==> src/rtl/skeleton_echo_buffer_if.sv <==
// Frame-buffer bus bundle for skeleton_echo_buffer.
// The master side drives the controls and samples; the slave side is the buffer itself.
interface skeleton_echo_buffer_if #(
  parameter int BITWIDTH_SYS  = 16,
  parameter int BITWIDTH_HEAD = 32,
  parameter int DEPTH         = 16
);
  localparam int AW = $clog2(DEPTH);

  logic                     START_FLAG;
  logic [1:0]               MODE;
  logic                     WR_EN;
  logic [BITWIDTH_SYS-1:0]  DATA_IN;
  logic                     RD_EN;
  logic [BITWIDTH_SYS-1:0]  DATA_OUT;
  logic                     DATA_VALID;
  logic [BITWIDTH_HEAD-7:0] DATA_HEAD;
  logic                     FULL;
  logic                     EMPTY;
  logic [AW:0]              FILL_LEVEL;

  modport master (
    output START_FLAG, MODE, WR_EN, DATA_IN, RD_EN,
    input  DATA_OUT, DATA_VALID, DATA_HEAD,
    input  FULL, EMPTY, FILL_LEVEL
  );

  modport slave (
    input  START_FLAG, MODE, WR_EN, DATA_IN, RD_EN,
    output DATA_OUT, DATA_VALID, DATA_HEAD,
    output FULL, EMPTY, FILL_LEVEL
  );
endinterface

==> src/rtl/skeleton_echo_buffer.sv <==
// Load/drain echo buffer with per-frame payload transform.
// SKELETON_ECHO_BUFFER_DROP_CNT_EN adds the saturating DROP_CNT output.
module skeleton_echo_buffer #(
  parameter int BITWIDTH_IN   = 16,
  parameter int BITWIDTH_SYS  = 16,
  parameter int BITWIDTH_HEAD = 32,
  parameter int DEPTH         = 16
) (
  input  logic CLK_SYS,
  input  logic nRST,
  input  logic EN,
  skeleton_echo_buffer_if.slave bus
`ifdef SKELETON_ECHO_BUFFER_DROP_CNT_EN
  ,
  output logic [7:0] DROP_CNT
`endif
);

  localparam int AW = $clog2(DEPTH);
  localparam int HW = BITWIDTH_HEAD - 6;
  localparam logic [AW:0] FULL_CNT = (AW+1)'(DEPTH);
  localparam logic [4:0]  BWI5 = 5'(BITWIDTH_IN);

  typedef enum logic [1:0] {
    S_IDLE,
    S_LOAD,
    S_DRAIN
  } state_t;

  state_t state_q, state_d;

  logic [BITWIDTH_IN-1:0]  mem [DEPTH];
  logic [AW-1:0]           wptr_q, rptr_q;
  logic [AW:0]             cnt_q;
  logic                    ovf_q;
  logic [1:0]              mode_q;
  logic [BITWIDTH_SYS-1:0] dout_q;
  logic                    vld_q;
`ifdef SKELETON_ECHO_BUFFER_DROP_CNT_EN
  logic [7:0]              drop_q;
`endif

  logic clr, do_wr, do_rd, do_drop;
  logic full, empty;
  logic [BITWIDTH_IN-1:0]  pay, raw, xf;
  logic [BITWIDTH_SYS-1:0] ext;
  logic [25:0]             head_raw;
  logic                    unused_din;

  assign full  = (cnt_q == FULL_CNT);
  assign empty = (cnt_q == '0);
  assign pay   = bus.DATA_IN[BITWIDTH_SYS-1 -: BITWIDTH_IN];
  assign raw   = mem[rptr_q];
  assign unused_din = ^bus.DATA_IN;

  always_comb begin
    state_d = state_q;
    clr     = 1'b0;
    do_wr   = 1'b0;
    do_rd   = 1'b0;
    do_drop = 1'b0;
    unique case (state_q)
      S_IDLE: begin
        if (bus.START_FLAG) begin
          state_d = S_LOAD;
          clr     = 1'b1;
        end
      end
      S_LOAD: begin
        if (!bus.START_FLAG) begin
          state_d = S_DRAIN;
        end else if (bus.WR_EN) begin
          do_wr   = !full;
          do_drop = full;
        end
      end
      S_DRAIN: begin
        // A new frame marker aborts the drain and beats any read.
        if (bus.START_FLAG) begin
          state_d = S_LOAD;
          clr     = 1'b1;
        end else if (empty) begin
          state_d = S_IDLE;
        end else begin
          do_rd = bus.RD_EN;
        end
      end
      default: state_d = S_IDLE;
    endcase
  end

  always_comb begin
    xf = raw;
    unique case (mode_q)
      2'b01:   xf = ~raw;
      2'b10:   xf = raw + BITWIDTH_IN'(1);
      default: xf = raw;
    endcase
    ext = '0;
    ext[BITWIDTH_SYS-1 -: BITWIDTH_IN] = xf;
  end

  always_ff @(posedge CLK_SYS) begin
    if (do_wr && nRST && EN) begin
      mem[wptr_q] <= pay;
    end
  end

  always_ff @(posedge CLK_SYS) begin
    if (!nRST || !EN) begin
      state_q <= S_IDLE;
      wptr_q  <= '0;
      rptr_q  <= '0;
      cnt_q   <= '0;
      ovf_q   <= 1'b0;
      mode_q  <= 2'b00;
      dout_q  <= '0;
      vld_q   <= 1'b0;
`ifdef SKELETON_ECHO_BUFFER_DROP_CNT_EN
      drop_q  <= '0;
`endif
    end else begin
      state_q <= state_d;
      vld_q   <= do_rd;
      if (clr) begin
        wptr_q <= '0;
        rptr_q <= '0;
        cnt_q  <= '0;
        ovf_q  <= 1'b0;
        mode_q <= bus.MODE;
`ifdef SKELETON_ECHO_BUFFER_DROP_CNT_EN
        drop_q <= '0;
`endif
      end else begin
        if (do_wr) begin
          wptr_q <= wptr_q + AW'(1);
          cnt_q  <= cnt_q + (AW+1)'(1);
        end
        if (do_rd) begin
          rptr_q <= rptr_q + AW'(1);
          cnt_q  <= cnt_q - (AW+1)'(1);
          dout_q <= ext;
        end
        if (do_drop) begin
          ovf_q <= 1'b1;
`ifdef SKELETON_ECHO_BUFFER_DROP_CNT_EN
          if (drop_q != 8'hFF) drop_q <= drop_q + 8'd1;
`endif
        end
      end
    end
  end

  assign head_raw = {ovf_q, mode_q, 1'b0, 6'd2, 6'd2, BWI5, BWI5};

  assign bus.DATA_OUT   = dout_q;
  assign bus.DATA_VALID = vld_q;
  assign bus.DATA_HEAD  = HW'(head_raw);
  assign bus.FULL       = full;
  assign bus.EMPTY      = empty;
  assign bus.FILL_LEVEL = cnt_q;
`ifdef SKELETON_ECHO_BUFFER_DROP_CNT_EN
  assign DROP_CNT = drop_q;
`endif

endmodule
==> src/flat_wrapper.sv <==
// flat-port wrapper written by rule: the top's interface ports become plain ports
module skeleton_echo_buffer_flat 
#(
  parameter int BITWIDTH_IN   = 16,
  parameter int BITWIDTH_SYS  = 16,
  parameter int BITWIDTH_HEAD = 32,
  parameter int DEPTH         = 16
)
  (CLK_SYS, nRST, EN, bus_START_FLAG, bus_MODE, bus_WR_EN, bus_DATA_IN, bus_RD_EN, bus_DATA_OUT, bus_DATA_VALID, bus_DATA_HEAD, bus_FULL, bus_EMPTY, bus_FILL_LEVEL);
  skeleton_echo_buffer_if #(.BITWIDTH_SYS(BITWIDTH_SYS), .BITWIDTH_HEAD(BITWIDTH_HEAD), .DEPTH(DEPTH)) bus_i ();
  input  logic CLK_SYS;
  input  logic nRST;
  input  logic EN;
  input wire logic [$bits(bus_i.START_FLAG)-1:0] bus_START_FLAG;
  input wire logic [$bits(bus_i.MODE)-1:0] bus_MODE;
  input wire logic [$bits(bus_i.WR_EN)-1:0] bus_WR_EN;
  input wire logic [$bits(bus_i.DATA_IN)-1:0] bus_DATA_IN;
  input wire logic [$bits(bus_i.RD_EN)-1:0] bus_RD_EN;
  output wire logic [$bits(bus_i.DATA_OUT)-1:0] bus_DATA_OUT;
  output wire logic [$bits(bus_i.DATA_VALID)-1:0] bus_DATA_VALID;
  output wire logic [$bits(bus_i.DATA_HEAD)-1:0] bus_DATA_HEAD;
  output wire logic [$bits(bus_i.FULL)-1:0] bus_FULL;
  output wire logic [$bits(bus_i.EMPTY)-1:0] bus_EMPTY;
  output wire logic [$bits(bus_i.FILL_LEVEL)-1:0] bus_FILL_LEVEL;
  assign bus_i.START_FLAG = bus_START_FLAG;
  assign bus_i.MODE = bus_MODE;
  assign bus_i.WR_EN = bus_WR_EN;
  assign bus_i.DATA_IN = bus_DATA_IN;
  assign bus_i.RD_EN = bus_RD_EN;
  assign bus_DATA_OUT = bus_i.DATA_OUT;
  assign bus_DATA_VALID = bus_i.DATA_VALID;
  assign bus_DATA_HEAD = bus_i.DATA_HEAD;
  assign bus_FULL = bus_i.FULL;
  assign bus_EMPTY = bus_i.EMPTY;
  assign bus_FILL_LEVEL = bus_i.FILL_LEVEL;
  skeleton_echo_buffer #(.BITWIDTH_IN(BITWIDTH_IN), .BITWIDTH_SYS(BITWIDTH_SYS), .BITWIDTH_HEAD(BITWIDTH_HEAD), .DEPTH(DEPTH)) u_core (.CLK_SYS(CLK_SYS), .nRST(nRST), .EN(EN), .bus(bus_i));
endmodule
==> config.mk <==
export PLATFORM = asap7
export DESIGN_NAME = skeleton_echo_buffer_flat
export DESIGN_NICKNAME = d
export VERILOG_FILES = /design/src/rtl/skeleton_echo_buffer_if.sv /design/src/rtl/skeleton_echo_buffer.sv /design/src/flat_wrapper.sv
export SDC_FILE = /design/constraint.sdc
export NUM_CORES = 1
export LEC_CHECK = 0
export ABC_AREA = 1
export BUFFER_PORTS_ARGS = -buffer_cell BUFx2_ASAP7_75t_R
export CAP_MARGIN = 30
export CORE_MARGIN = 2.5
export CORE_UTILIZATION = 30
export CORNER = BC
export DETAILED_ROUTE_END_ITERATION = 7
export SETUP_SLACK_MARGIN = 5.0
export SYNTH_ARGS = -nofsm -noshare
export SYNTH_HDL_FRONTEND = slang
export SYNTH_SLANG_ARGS = --single-unit
==> constraint.sdc <==
# times in ps, capacitances in fF
create_clock -name CLK_SYS -period 650 [get_ports CLK_SYS]
set_input_delay 32.5 -clock CLK_SYS [delete_from_list [all_inputs] [get_ports CLK_SYS]]
set_output_delay 32.5 -clock CLK_SYS [all_outputs]
set_load 0.5 [all_outputs]
## Word level (Yosys, flattened, before mapping)

Memory sizes are Yosys's and may differ from the RTL's. A register that Yosys moved wholly into a read port is not among the register bits.
Cells that the tools add are included.

- Flip-flop bits (word level): 35
- Bits in latches: 0
- Bits in writable memories: 256
- ROM bits: 0
- Input port bits: 24
- Output and inout port bits: 50
- Logic and storage cells: 60
- Memories kept: 1

Memory list:

| name | depth | bits a word | rd ports | clocked after memory_dff | wr ports | line | text |
|---|---|---|---|---|---|---|---|
| u_core.mem | 16 | 16 | 1 | 1 | 1 | skeleton_echo_buffer.sv:32 | `logic [BITWIDTH_IN-1:0] mem [DEPTH];` |

- Add/sub/neg operators: 5
- $mul: 0
- Div/mod/pow operators: 0
- $lt $le $gt $ge: 0
- Equality and inequality tests: 8
- Shift-type cells: 0
- Multiplexer cells: 23
- Bitwise logic cells: 2
- Reduce and logical (&&, ||, !) cells: 13

Operators with widths:

| kind | number |
|---|---|
| $pmux W16 S2 | 1 |
| $add A16 B1 Y16 const B | 1 |
| $not A16 Y16 | 1 |
| $mux W1 | 13 |
| $mux W5 | 2 |
| $add A4 B1 Y4 const B | 2 |
| $mux W2 | 4 |
| $mux W4 | 2 |
| $pmux W2 S3 | 1 |
| $add A5 B1 Y5 const B | 1 |
| $eq A5 B5 Y1 const B | 1 |
| $logic_not A5 Y1 | 1 |
| $sub A5 B1 Y5 const B | 1 |
| $eq A2 B1 Y1 const B | 2 |
| $eq A2 B2 Y1 const B | 2 |
| $ne A2 B2 Y1 const B | 2 |
| $reduce_or A2 Y1 | 2 |
| $logic_not A1 Y1 | 3 |
| $ne A3 B3 Y1 const B | 1 |
| $reduce_and A3 Y1 | 1 |
| $logic_and A1 B1 Y1 | 2 |
| $logic_not A2 Y1 | 1 |
| $reduce_and A2 Y1 | 1 |
| $reduce_bool A2 Y1 | 1 |
| 2 further kinds | 2 |

## Depth between registers and ports, before layout

Gate-level depths: netlist (run 1).

- Depth after elaboration: 9
- Gate-level depth with buffers: 16
- Gate-level depth less buffers: 14

## Worst setup path after synthesis (run 1)

Ideal clock, no wire load.

- Path type: reg2reg
- Start: register u_core.cnt_q[2] (netlist: u_core.bus.FILL_LEVEL[2])
- End: register u_core.cnt_q[4] (netlist: u_core.bus.FILL_LEVEL[4])
- Data arrival time: 247.6 ps
- Required time: 635.6 ps
- Setup slack: 388.0 ps
- Stages on the path, launching flop included: 12
- Buffers on the path: 0
- Clock period less this slack: 262.0 ps
- Cells stage by stage: DFFHQNx1 -> INVx4 -> OR4x2 -> OA21x2 -> NAND2x1 -> INVx1 -> FAx1 -> INVx1 -> AO21x1 -> AND2x2 -> AO21x1 -> AOI21x1

- Elaborated cells between the ends (all ways): 14

RTL lines:

| item | line | text |
|---|---|---|
| from (decl) | skeleton_echo_buffer.sv:34 | `logic [AW:0] cnt_q;` |
| from (signal assigned) | skeleton_echo_buffer.sv:137 | `cnt_q <= cnt_q + (AW+1)'(1);` |
| from (signal assigned) | skeleton_echo_buffer.sv:141 | `cnt_q <= cnt_q - (AW+1)'(1);` |
| $logic_not A5 Y1 (*) | skeleton_echo_buffer.sv:51 | `assign empty = (cnt_q == '0);` |
| $mux W1 (*) | skeleton_echo_buffer.sv:82 | `end else if (empty) begin` |
| $mux W1 (*) | skeleton_echo_buffer.sv:79 | `if (bus.START_FLAG) begin` |
| $mux W1 (*) | skeleton_echo_buffer.sv:62 | `unique case (state_q)` |
| named net u_core.do_rd | skeleton_echo_buffer.sv:43 | `logic clr, do_wr, do_rd, do_drop;` |
| $mux W5 or $reduce_bool A2 Y1 (tied branches) | -- |  |

The timed path passes the listed nets; every way through them passes the cells marked *. The select of a mux whose other input is x is not followed.
A chain may end at the register's enable or synchronous reset.

==> results of run 1 <==
==> cells by family (layout without fill, tap and decap cells) <==
group           Yosys count  in the layout  synth area share, %
buf+inv                 315            297                 8.87
compound gates          648            648                 30.4
other cells               2             23               0.0400
simple gates            488            488                 20.3
fa+ha+maj                 1              1               0.0933
xor+xnor                 13             13                0.960
flops                   295            295                 39.3
==> routing by layer <==
metal | vias to the layer above | GRT usage [%] | wire (um)
M6 | 0 | 0 | 0
M1 | 5635 | - | -
M5 | 0 | 0.584 | 73
M4 | 54 | 1.23 | 387
M2 | 8086 | 14.3 | 2180
M7 | - | 0 | 0
M3 | 702 | 11.1 | 2300
==> layout make-up <==
cell class	instances	share of cell area [%]
Clock buffer	25	2.81
Tap cell	248	3.13
Sequential cell	295	37.3
Inverter	166	3.22
Clock inverter	4	0.190
Multi-Input combinational cell	1150	49.1
Timing Repair Buffer	102	3.84
Tie cell	23	0.436
==> worst max-delay path, delay by kind of cell (launching register included) <==
family,cells,cell delay (ps)
xor gates and xnor gates,1,29
buffers and inverters,4,127
DFF,1,78
and+or+nand+nor,2,41
AOI/OAI and AO/OA,6,97
==> report_power, final <==
part | leakage [nW] | switching [mW] | total (mW) | internal (mW)
Sequential | 41.3 | 0.00443 | 0.697 | 0.693
Combinational | 107 | 0.0599 | 0.0979 | 0.0379
Clock | 6.74 | 0.253 | 0.537 | 0.284
==> flip-flops by register name, indices dropped and copies added, names as in the netlist, named ones only <==
name                   cells
u_core.bus.FILL_LEVEL      5
u_core.bus.DATA_OUT       16
u_core.ovf_q               1
u_core.bus.DATA_VALID      1
u_core.mem               256
u_core.rptr_q              4
u_core.mode_q              2
u_core.wptr_q              4
u_core.state_q             2
==> Yosys cell counts <==
cell type	n	share of area (%)
DFFHQNx1	295	39
AO21x1	253	10
NAND2x1	218	8.7
NOR2x1	197	7.9
INVx1	159	3.2
OA21x2	142	6.6
AOI21x1	137	7.3
BUFx2	105	3.5
OAI21x1	102	5.4
BUFx3	33	1.3
AND2x2	27	1.1
AND3x1	17	0.68
NAND3x1	11	0.81
XOR2x2	9	0.66
BUFx6f	6	0.40
BUFx4f	5	0.27
INVx2	5	0.13
NAND2x2	5	0.33
AO21x2	4	0.19
AOI211x1	4	0.32
OAI22x1	4	0.27
AND3x2	3	0.14
XNOR2x2	3	0.22
NOR2x2	2	0.13
AND2x4	1	0.067
AND5x1	1	0.053
AOI221x1	1	0.093
FAx1	1	0.093
INVx3	1	0.033
INVx4	1	0.040
NOR3x1	1	0.073
NOR3x2	1	0.13
OA211x2	1	0.053
OR2x2	1	0.040
OR3x1	1	0.040
OR4x1	1	0.047
OR4x2	1	0.053
TIEHIx1	1	0.020
TIELOx1	1	0.020
XOR2x1	1	0.080
==> per-stage QoR <==
step	setup slack, ps	hold WS (ps)
detailed placement	236	40.9
CTS	240	0.455
floorplan	388	36.1
global placement	174	40.5
finish	201	0.813
global route	194	0.411
==> worst paths after layout <==
check                                end  slack [ps]  cells after the start              from
setup / recovery  u_core.bus.DATA_OUT[6]         201                     13         flip-flop
hold reg to reg                flip-flop          41                      1  u_core.rptr_q[3]
hold / removal         u_core.mem[14][6]         0.8                      3    bus_DATA_IN[6]
setup reg to reg  u_core.bus.DATA_OUT[6]         201                     13         flip-flop
==> results.yml, run 1 <==
finish:
  final_core_util_pct: 32.0
  num_antenna_cells: 0
  regArea_um2: 86.1
  stdcell_area_um2: 231
  final_common_cell: "DFFHQNx1"
  multi_input_area_um2: 113
  syn_to_final_growth_pct: 5.49
  fin_cells: 2013
  layout_common_cells: "DFFHQNx1 (293), AO21x1 (253), NAND2x1 (218), NOR2x1 (197), INVx1 (159)"
  drive_above_1_share_pct: 19.3
  fill_cells: 3313
  layout.nets: 1780
floorplanning:
  rows: 99
  die_w_um: 32.0
  ios: 74
  die_h_um: 32.0
  start_util_pct: 30.4
  dieArea_um2: 1020
  core_um2: 720
placed_design:
  io_buffers: 50
  placed_cells: 1959
  gp_congestion: 0.547
  place_area_um2: 222
  hpwl_um: 3180
grt:
  grt_overflow: 0
  grt_pass1_vias: 12900
  grt_use_total_pct: 5.65
  grt_max_degree: 52
  grt_pass1_wl_um: 7490
clocking:
  cts_root_buf: "BUFx8"
  cts_resized: 0
  insertion_delay_ps: 70
  cts_sinks: 295
  tritoncts: "built"
  cts.clk_slew.worst_paths_ps: 16
  clockBufferDepth: 3
  numCtsBuffers: 17
  holdBufCountCts: 24
  cts_setup_buffers: 0
  h-tree-depth: 1
synthesis:
  ys_seq_area_share_pct: 39.3
  ys_seq_elements: 295
  synthDistinctLibCells: 40
  synthesis.area_um2: 219
  syn_inst: 1762
  synth.avg_cell_area_um2: 0.124
  ys.warnings.count: 1
route:
  drc_errors: 0
  firstDrtPassIters: 4
  drt_wl_total_um: 4940
  wl_per_cell_um: 2.45
  dr.first_iter.drc_count: 275
  detail-route-antenna-nets: 0
  vias: 14500
  vias_per_cell: 7.19
timing:
  worst_slew_pin_slew_ps: 148
  fin_setup_tns_ps: 0
  skew_ps: 9.18
  setup_viol: 0
  clock.fmax_mhz: 2230
  rsz0062_at_grt: "false"
  slew-limit-headroom_pct: 53.8
  layout_min_cycle_time_ps: 449
  fin_crit_sh_pct: 69.1
  hold_violations: 0
  drv_slew: 0
critical_path:
  arrival_ps: 506
  cp-end-kind: "flip-flop"
  slowest_stage: "DFFHQNx3"
  start_kind: "flip-flop"
  slowest_delay_ps: 78
  crit_required_ps: 707
  cpMostUsedCell: "AOI21x1"
  setup.worst_path.class: "flip-flop to flip-flop"
  cp_cell_sequence: "BUFx16f, INVx3, BUFx16f, BUFx3, AOI21x1, AOI21x1, OAI21x1, NAND2x1, AOI21x1, AOI21x1, NOR3x2, XOR2x2, OA21x2"
  cp_max_fo: 49
pwr:
  p_per_area_nw_per_um2: 5770
  leakagePower_nw: 155
  totalPowerFinal_mw: 1.33
  vdd_drop_max_mv: 3.88
job:
  max-cap-violations: 0
hold_path:
  hold_path.class: "primary input to flip-flop"
outcome:
  outcome: "finished, final reports clean"
Power figures use the tool's default switching activity.
==> run 2, diff against run 1 <==
==> constraint.sdc (replaced) <==
# times in ps, capacitances in fF
create_clock -name CLK_SYS -period 470 [get_ports CLK_SYS]
set_input_delay 23.5 -clock CLK_SYS [delete_from_list [all_inputs] [get_ports CLK_SYS]]
set_output_delay 23.5 -clock CLK_SYS [all_outputs]
set_load 0.5 [all_outputs]
==> run 2 against run 1 <==
  * Worst setup slack worse by 80 ps
  * Final cell count is 1.1% higher
  * Clock power is 31% higher
  * Utilization is 0.051 points higher
  * Die area stayed put
  * Design area is 0.16% higher
  * Register-to-register slack worse by 80 ps
  * Clock-buffer cell count is 2 higher
  * Flip-flop and latch count stayed put
  * Routed wire length is 2.3% higher
  * Critical endpoint is now u_core.bus.DATA_OUT[8]
==> results.yml, run 2 (synthesis results as in run 1) <==
finish:
  final_core_util_pct: 32.1
  num_antenna_cells: 0
  layout_common_cells: "DFFHQNx1 (293), AO21x1 (253), NAND2x1 (218), NOR2x1 (197), INVx1 (159)"
  top_register: "u_core.mem"
  drive_above_1_share_pct: 20.3
  largest_reg_flops: 256
  layout.nets: 1802
  syn_to_final_growth_pct: 5.65
  final_common_cell: "DFFHQNx1"
critical_path:
  rr_worst_depth: 13
  arrival_ps: 404
  rrSetupSlack_ps: 121
  start_kind: "flip-flop"
  cp_max_fo: 38
  setup.worst_path.class: "flip-flop to flip-flop"
  cp-end-kind: "flip-flop"
  crit_required_ps: 525
grt:
  grt_max_degree: 89
  grt_pass1_vias: 12900
  grt_overflow: 0
  grt_pass1_wl_um: 7570
  grt_use_total_pct: 5.73
outcome:
  outcome: "finished, final reports clean"
clocking:
  cts_resized: 0
  cts_root_buf: "BUFx8"
  cts.clk_slew.worst_paths_ps: 14
  clockBufferDepth: 3
  numCtsBuffers: 17
  h-tree-depth: 1
  cts_setup_buffers: 0
  insertion_delay_ps: 66
  tritoncts: "built"
  cts_sinks: 295
timing:
  setup_viol: 0
  rsz0062_at_grt: "false"
  layout_min_cycle_time_ps: 349
  worst_slew_pin_slew_ps: 201
  hold_violations: 0
  slew-limit-headroom_pct: 37.3
  skew_ps: 5.63
  clock.fmax_mhz: 2860
  fin_setup_tns_ps: 0
  drv_slew: 0
  fin_crit_sh_pct: 74.4
route:
  firstDrtPassIters: 4
  vias: 14700
  detail-route-antenna-nets: 0
  drt_wl_total_um: 5060
  vias_per_cell: 7.24
  wl_per_cell_um: 2.48
  dr.first_iter.drc_count: 214
  drc_errors: 0
floorplanning:
  dieArea_um2: 1020
  start_util_pct: 30.4
  ios: 74
  die_h_um: 32.0
  die_w_um: 32.0
  rows: 99
  core_um2: 720
placed_design:
  gp_congestion: 0.529
  io_buffers: 50
  hpwl_um: 3110
pwr:
  p_per_area_nw_per_um2: 7840
  leakagePower_nw: 154
  clkPwrFrac_pct: 38.9
  comb_power_share_pct: 7.8
  p_int_mw: 1.38
  p_seq_share_pct: 53.3
  power.switching_mw: 0.428
  vdd_drop_max_mv: 5.64
  switching_share_pct: 23.6
hold_path:
  hold_depth: 4
  hold_path.class: "primary input to flip-flop"
job:
  max-cap-violations: 0
[run 2: changes by cell type in the layout (fill, tap and decap cells not counted), sizes merged]
cell  delta
BUF     +24
INV      -2
[run 2: final timing paths]
path | start | to
min | bus_DATA_IN[8] | u_core.mem[5][8]
min reg2reg | u_core.rptr_q[3] | u_core.rptr_q[3]
max reg2reg | flip-flop | u_core.bus.DATA_OUT[8]
max | flip-flop | u_core.bus.DATA_OUT[8]
[run 2: layout make-up]
| class | count | area (um^2) |
|---|---|---|
| Fill cell | 3252 | 489 |
| Inverter | 166 | 7.42 |
| Timing Repair Buffer | 124 | 9.68 |
| Multi-Input combinational cell | 1150 | 113 |
| Tap cell | 248 | 7.23 |
| Clock buffer | 27 | 6.33 |
| Clock inverter | 2 | 0.146 |
| Tie cell | 23 | 1.01 |
| Sequential cell | 295 | 86.1 |
[run 2: critical path: stages (launching register included)]
cell and delay [ps]:
DFFHQNx3 53, INVx3 23, BUFx6f 48, AO21x1 26, NOR2x1 10, OAI21x1 8
NOR2x1 11, NOR2x1 16, INVx1 17, NAND2x1 12, NAND2x1 20, NAND2x2 11
XOR2x1 20, AOI21x1 11
[run 2: through the flow]
step / power, mW / worst slack (ps) / hold slack, ps / cells / area (um^2)
3_5_place_dp: 1.13 / 136 / 40.6 / 1956 / 221
5_1_grt: 1.85 / 116 / 1.20 / 2035 / 231
2_1_floorplan: 1.11 / 208 / 27.1 / 1783 / 220
6_report: 1.81 / 121 / 3.28 / 2035 / 231
3_3_place_gp: 1.13 / 139 / 40.3 / 1956 / 221
4_1_cts: 1.82 / 138 / 0.488 / 2035 / 231
[run 2: power by group through the flow]
stage | clock network [mW] | logic, mW | registers [mW]
finish | 0.705 | 0.141 | 0.965
global route | 0.736 | 0.148 | 0.964
CTS | 0.713 | 0.141 | 0.966
detailed placement | 0 | 0.130 | 0.998
global placement | 0 | 0.129 | 0.998
floorplan | 0 | 0.117 | 0.997
[run 2: repair_timing]
| action | CTS | global route |
|---|---|---|
| hold buffers | 50 | 0 |
| endpoints found under the hold margin | 170 | 0 |
| endpoints found under the setup margin | 0 | 0 |
[run 2: metal layers]
| metal | vias up | global-route usage [%] | wire, um |
|---|---|---|---|
| M1 | 5679 | - | - |
| M2 | 8281 | 14.8 | 2240 |
| M4 | 60 | 1.17 | 404 |
| M7 | - | 0 | 0 |
| M3 | 711 | 11.1 | 2330 |
| M6 | 0 | 0 | 0 |
| M5 | 0 | 0.653 | 81 |
==> run 3, diff against run 2 <==
==> constraint.sdc (replaced) <==
# times in ps, capacitances in fF
create_clock -name CLK_SYS -period 308 [get_ports CLK_SYS]
set_input_delay 15.4 -clock CLK_SYS [delete_from_list [all_inputs] [get_ports CLK_SYS]]
set_output_delay 15.4 -clock CLK_SYS [all_outputs]
set_load 0.5 [all_outputs]
==> run 3 against run 2 <==
  * Utilization up 0.97 points
  * Sequential share of layout area shrank 1.1 points
  * Worst setup slack got worse by 120 ps
  * Global-route usage rose by 0.086 points
  * Die area is the same
  * Register-to-register slack got worse by 120 ps
  * Critical endpoint is now u_core.bus.DATA_OUT[14]
==> results.yml, run 3 (synthesis results as in run 1) <==
outcome:
  outcome: "finished, final reports clean"
finish:
  top_register: "u_core.mem"
  syn_to_final_growth_pct: 8.85
  layout_common_cells: "DFFHQNx1 (293), AO21x1 (253), NAND2x1 (211), NOR2x1 (197), INVx1 (159)"
  drive_above_1_share_pct: 22.9
  layout.nets: 1856
  fill_cells: 3369
  fin_cells: 2087
  num_antenna_cells: 0
  largest_reg_flops: 256
  final_common_cell: "DFFHQNx1"
critical_path:
  start_kind: "flip-flop"
  rr_worst_depth: 12
  slowest_stage: "DFFHQNx3"
  cpMostUsedCell: "AOI21x1"
  setup.worst_path.class: "flip-flop to flip-flop"
  cp-end-kind: "flip-flop"
  path_buf_inv: 2
  crit_required_ps: 364
  cp_max_fo: 56
  cp.depth: 12
  rrSetupSlack_ps: 2
  slowest_delay_ps: 55
  cp_cell_sequence: "INVx3, BUFx24, OA21x2, NAND2x1, AOI21x1, NAND2x1, NAND2x2, NAND3x1, OAI21x1, NAND3x1, AOI21x1, AOI21x1"
  arrival_ps: 362
  crit_family: "simple AND/OR/NAND/NOR gates"
  rr_endpoint: "u_core.bus.DATA_OUT[14]"
floorplanning:
  rows: 99
  dieArea_um2: 1020
  ios: 74
  core_um2: 720
  start_util_pct: 30.4
  die_h_um: 32.0
  die_w_um: 32.0
timing:
  hold_violations: 0
  slew-limit-headroom_pct: 64.1
  drv_slew: 0
  rsz0062_at_grt: "false"
  worst_slew_pin_slew_ps: 115
  layout_min_cycle_time_ps: 306
  skew_ps: 7.12
  fin_setup_tns_ps: 0
  clock.fmax_mhz: 3270
  setup_viol: 0
  timing.final.ws_setup_ps: 2.05
  fin_crit_sh_pct: 99.3
clocking:
  insertion_delay_ps: 68
  numCtsBuffers: 17
  h-tree-depth: 1
  cts_sinks: 295
  clockBufferDepth: 3
  cts.clk_slew.worst_paths_ps: 14
  cts_root_buf: "BUFx8"
  tritoncts: "built"
hold_path:
  hold_path.class: "primary input to flip-flop"
  hp-start: "bus_DATA_IN[15]"
  hold_end: "u_core.mem[12][15]"
  hold_depth: 5
pwr:
  p_int_mw: 2.11
  leakagePower_nw: 165
  switching_share_pct: 24.1
  clkPwrFrac_pct: 38.9
  power.switching_mw: 0.670
  p_seq_share_pct: 53.0
  vdd_drop_max_mv: 6.25
  comb_power_share_pct: 8.1
  p_per_area_nw_per_um2: 11700
placed_design:
  gp_congestion: 0.539
  hpwl_um: 3230
  placed_cells: 1977
  pre_cts_ws_ps: 13.4
  io_buffers: 50
job:
  max-cap-violations: 0
route:
  detail-route-antenna-nets: 0
  drc_errors: 0
  dr.first_iter.drc_count: 247
  firstDrtPassIters: 3
  vias_per_cell: 7.13
  vias: 14900
  drt_wl_total_um: 5190
  wl_per_cell_um: 2.49
grt:
  grt_pass1_vias: 13200
  grt_pass1_wl_um: 7680
  grt_max_degree: 85
  grt_use_total_pct: 5.81
  grt_overflow: 0
## run 3: layer usage
| layer | vias up | track usage (%) | wire length, um |
|---|---|---|---|
| M7 | - | 0 | 0 |
| M6 | 0 | 0 | 0 |
| M5 | 0 | 0.595 | 57 |
| M4 | 54 | 1.30 | 414 |
| M3 | 650 | 11.1 | 2350 |
| M2 | 8394 | 15.2 | 2370 |
| M1 | 5786 | - | - |
## run 3: worst min-delay path: stages
cell and delay, ps:
BUFx2 10, BUFx2 13, BUFx2 16, INVx1 18, OAI21x1 8
## run 3: how the worst max path moves through the flow
stage                          endpoint                startpoint
2_1_floorplan  u_core.bus.FILL_LEVEL[4]  u_core.bus.FILL_LEVEL[2]
3_3_place_gp     u_core.bus.DATA_OUT[8]                 flip-flop
3_5_place_dp    u_core.bus.DATA_OUT[14]                 flip-flop
4_1_cts          u_core.bus.DATA_OUT[8]                 flip-flop
5_1_grt         u_core.bus.DATA_OUT[14]                 flip-flop
6_report        u_core.bus.DATA_OUT[14]                 flip-flop
## run 3: area by class of cell
type	instances	area [um^2]	area share, %
Clock buffer	22	5.99	2.52
Clock inverter	5	0.437	0.184
Inverter	166	7.42	3.12
Multi-Input combinational cell	1150	114	47.7
Sequential cell	295	86.1	36.2
Tap cell	248	7.23	3.04
Tie cell	23	1.01	0.423
Timing Repair Buffer	178	16.2	6.82
## run 3: repair_timing
| item | in CTS | in global routing |
|---|---|---|
| hold buffers | 78 | 0 |
| resized for setup | 0 | 10 |
| setup endpoints to repair | 0 | 11 |
| endpoints found under the hold margin | 201 | 0 |
| setup buffers | 0 | 3 |
## run 3: power groups by stage
stage	clock (mW)	sequential [mW]	combinational, mW
floorplan	0	1.52	0.178
global placement	0	1.52	0.198
detailed placement	0	1.52	0.199
CTS	1.09	1.47	0.220
global route	1.13	1.47	0.237
finish	1.08	1.47	0.225
## run 3: stage by stage
step	area (um^2)	hold WS, ps	utilization [%]	power, mW
after floorplan	220	19.0	-	1.70
after global placement	225	32.8	31.2	1.72
after detailed placement	225	32.9	31.2	1.72
after CTS	237	0.574	32.9	2.78
after global routing	238	2.11	33.0	2.83
final	238	2.42	33.0	2.78
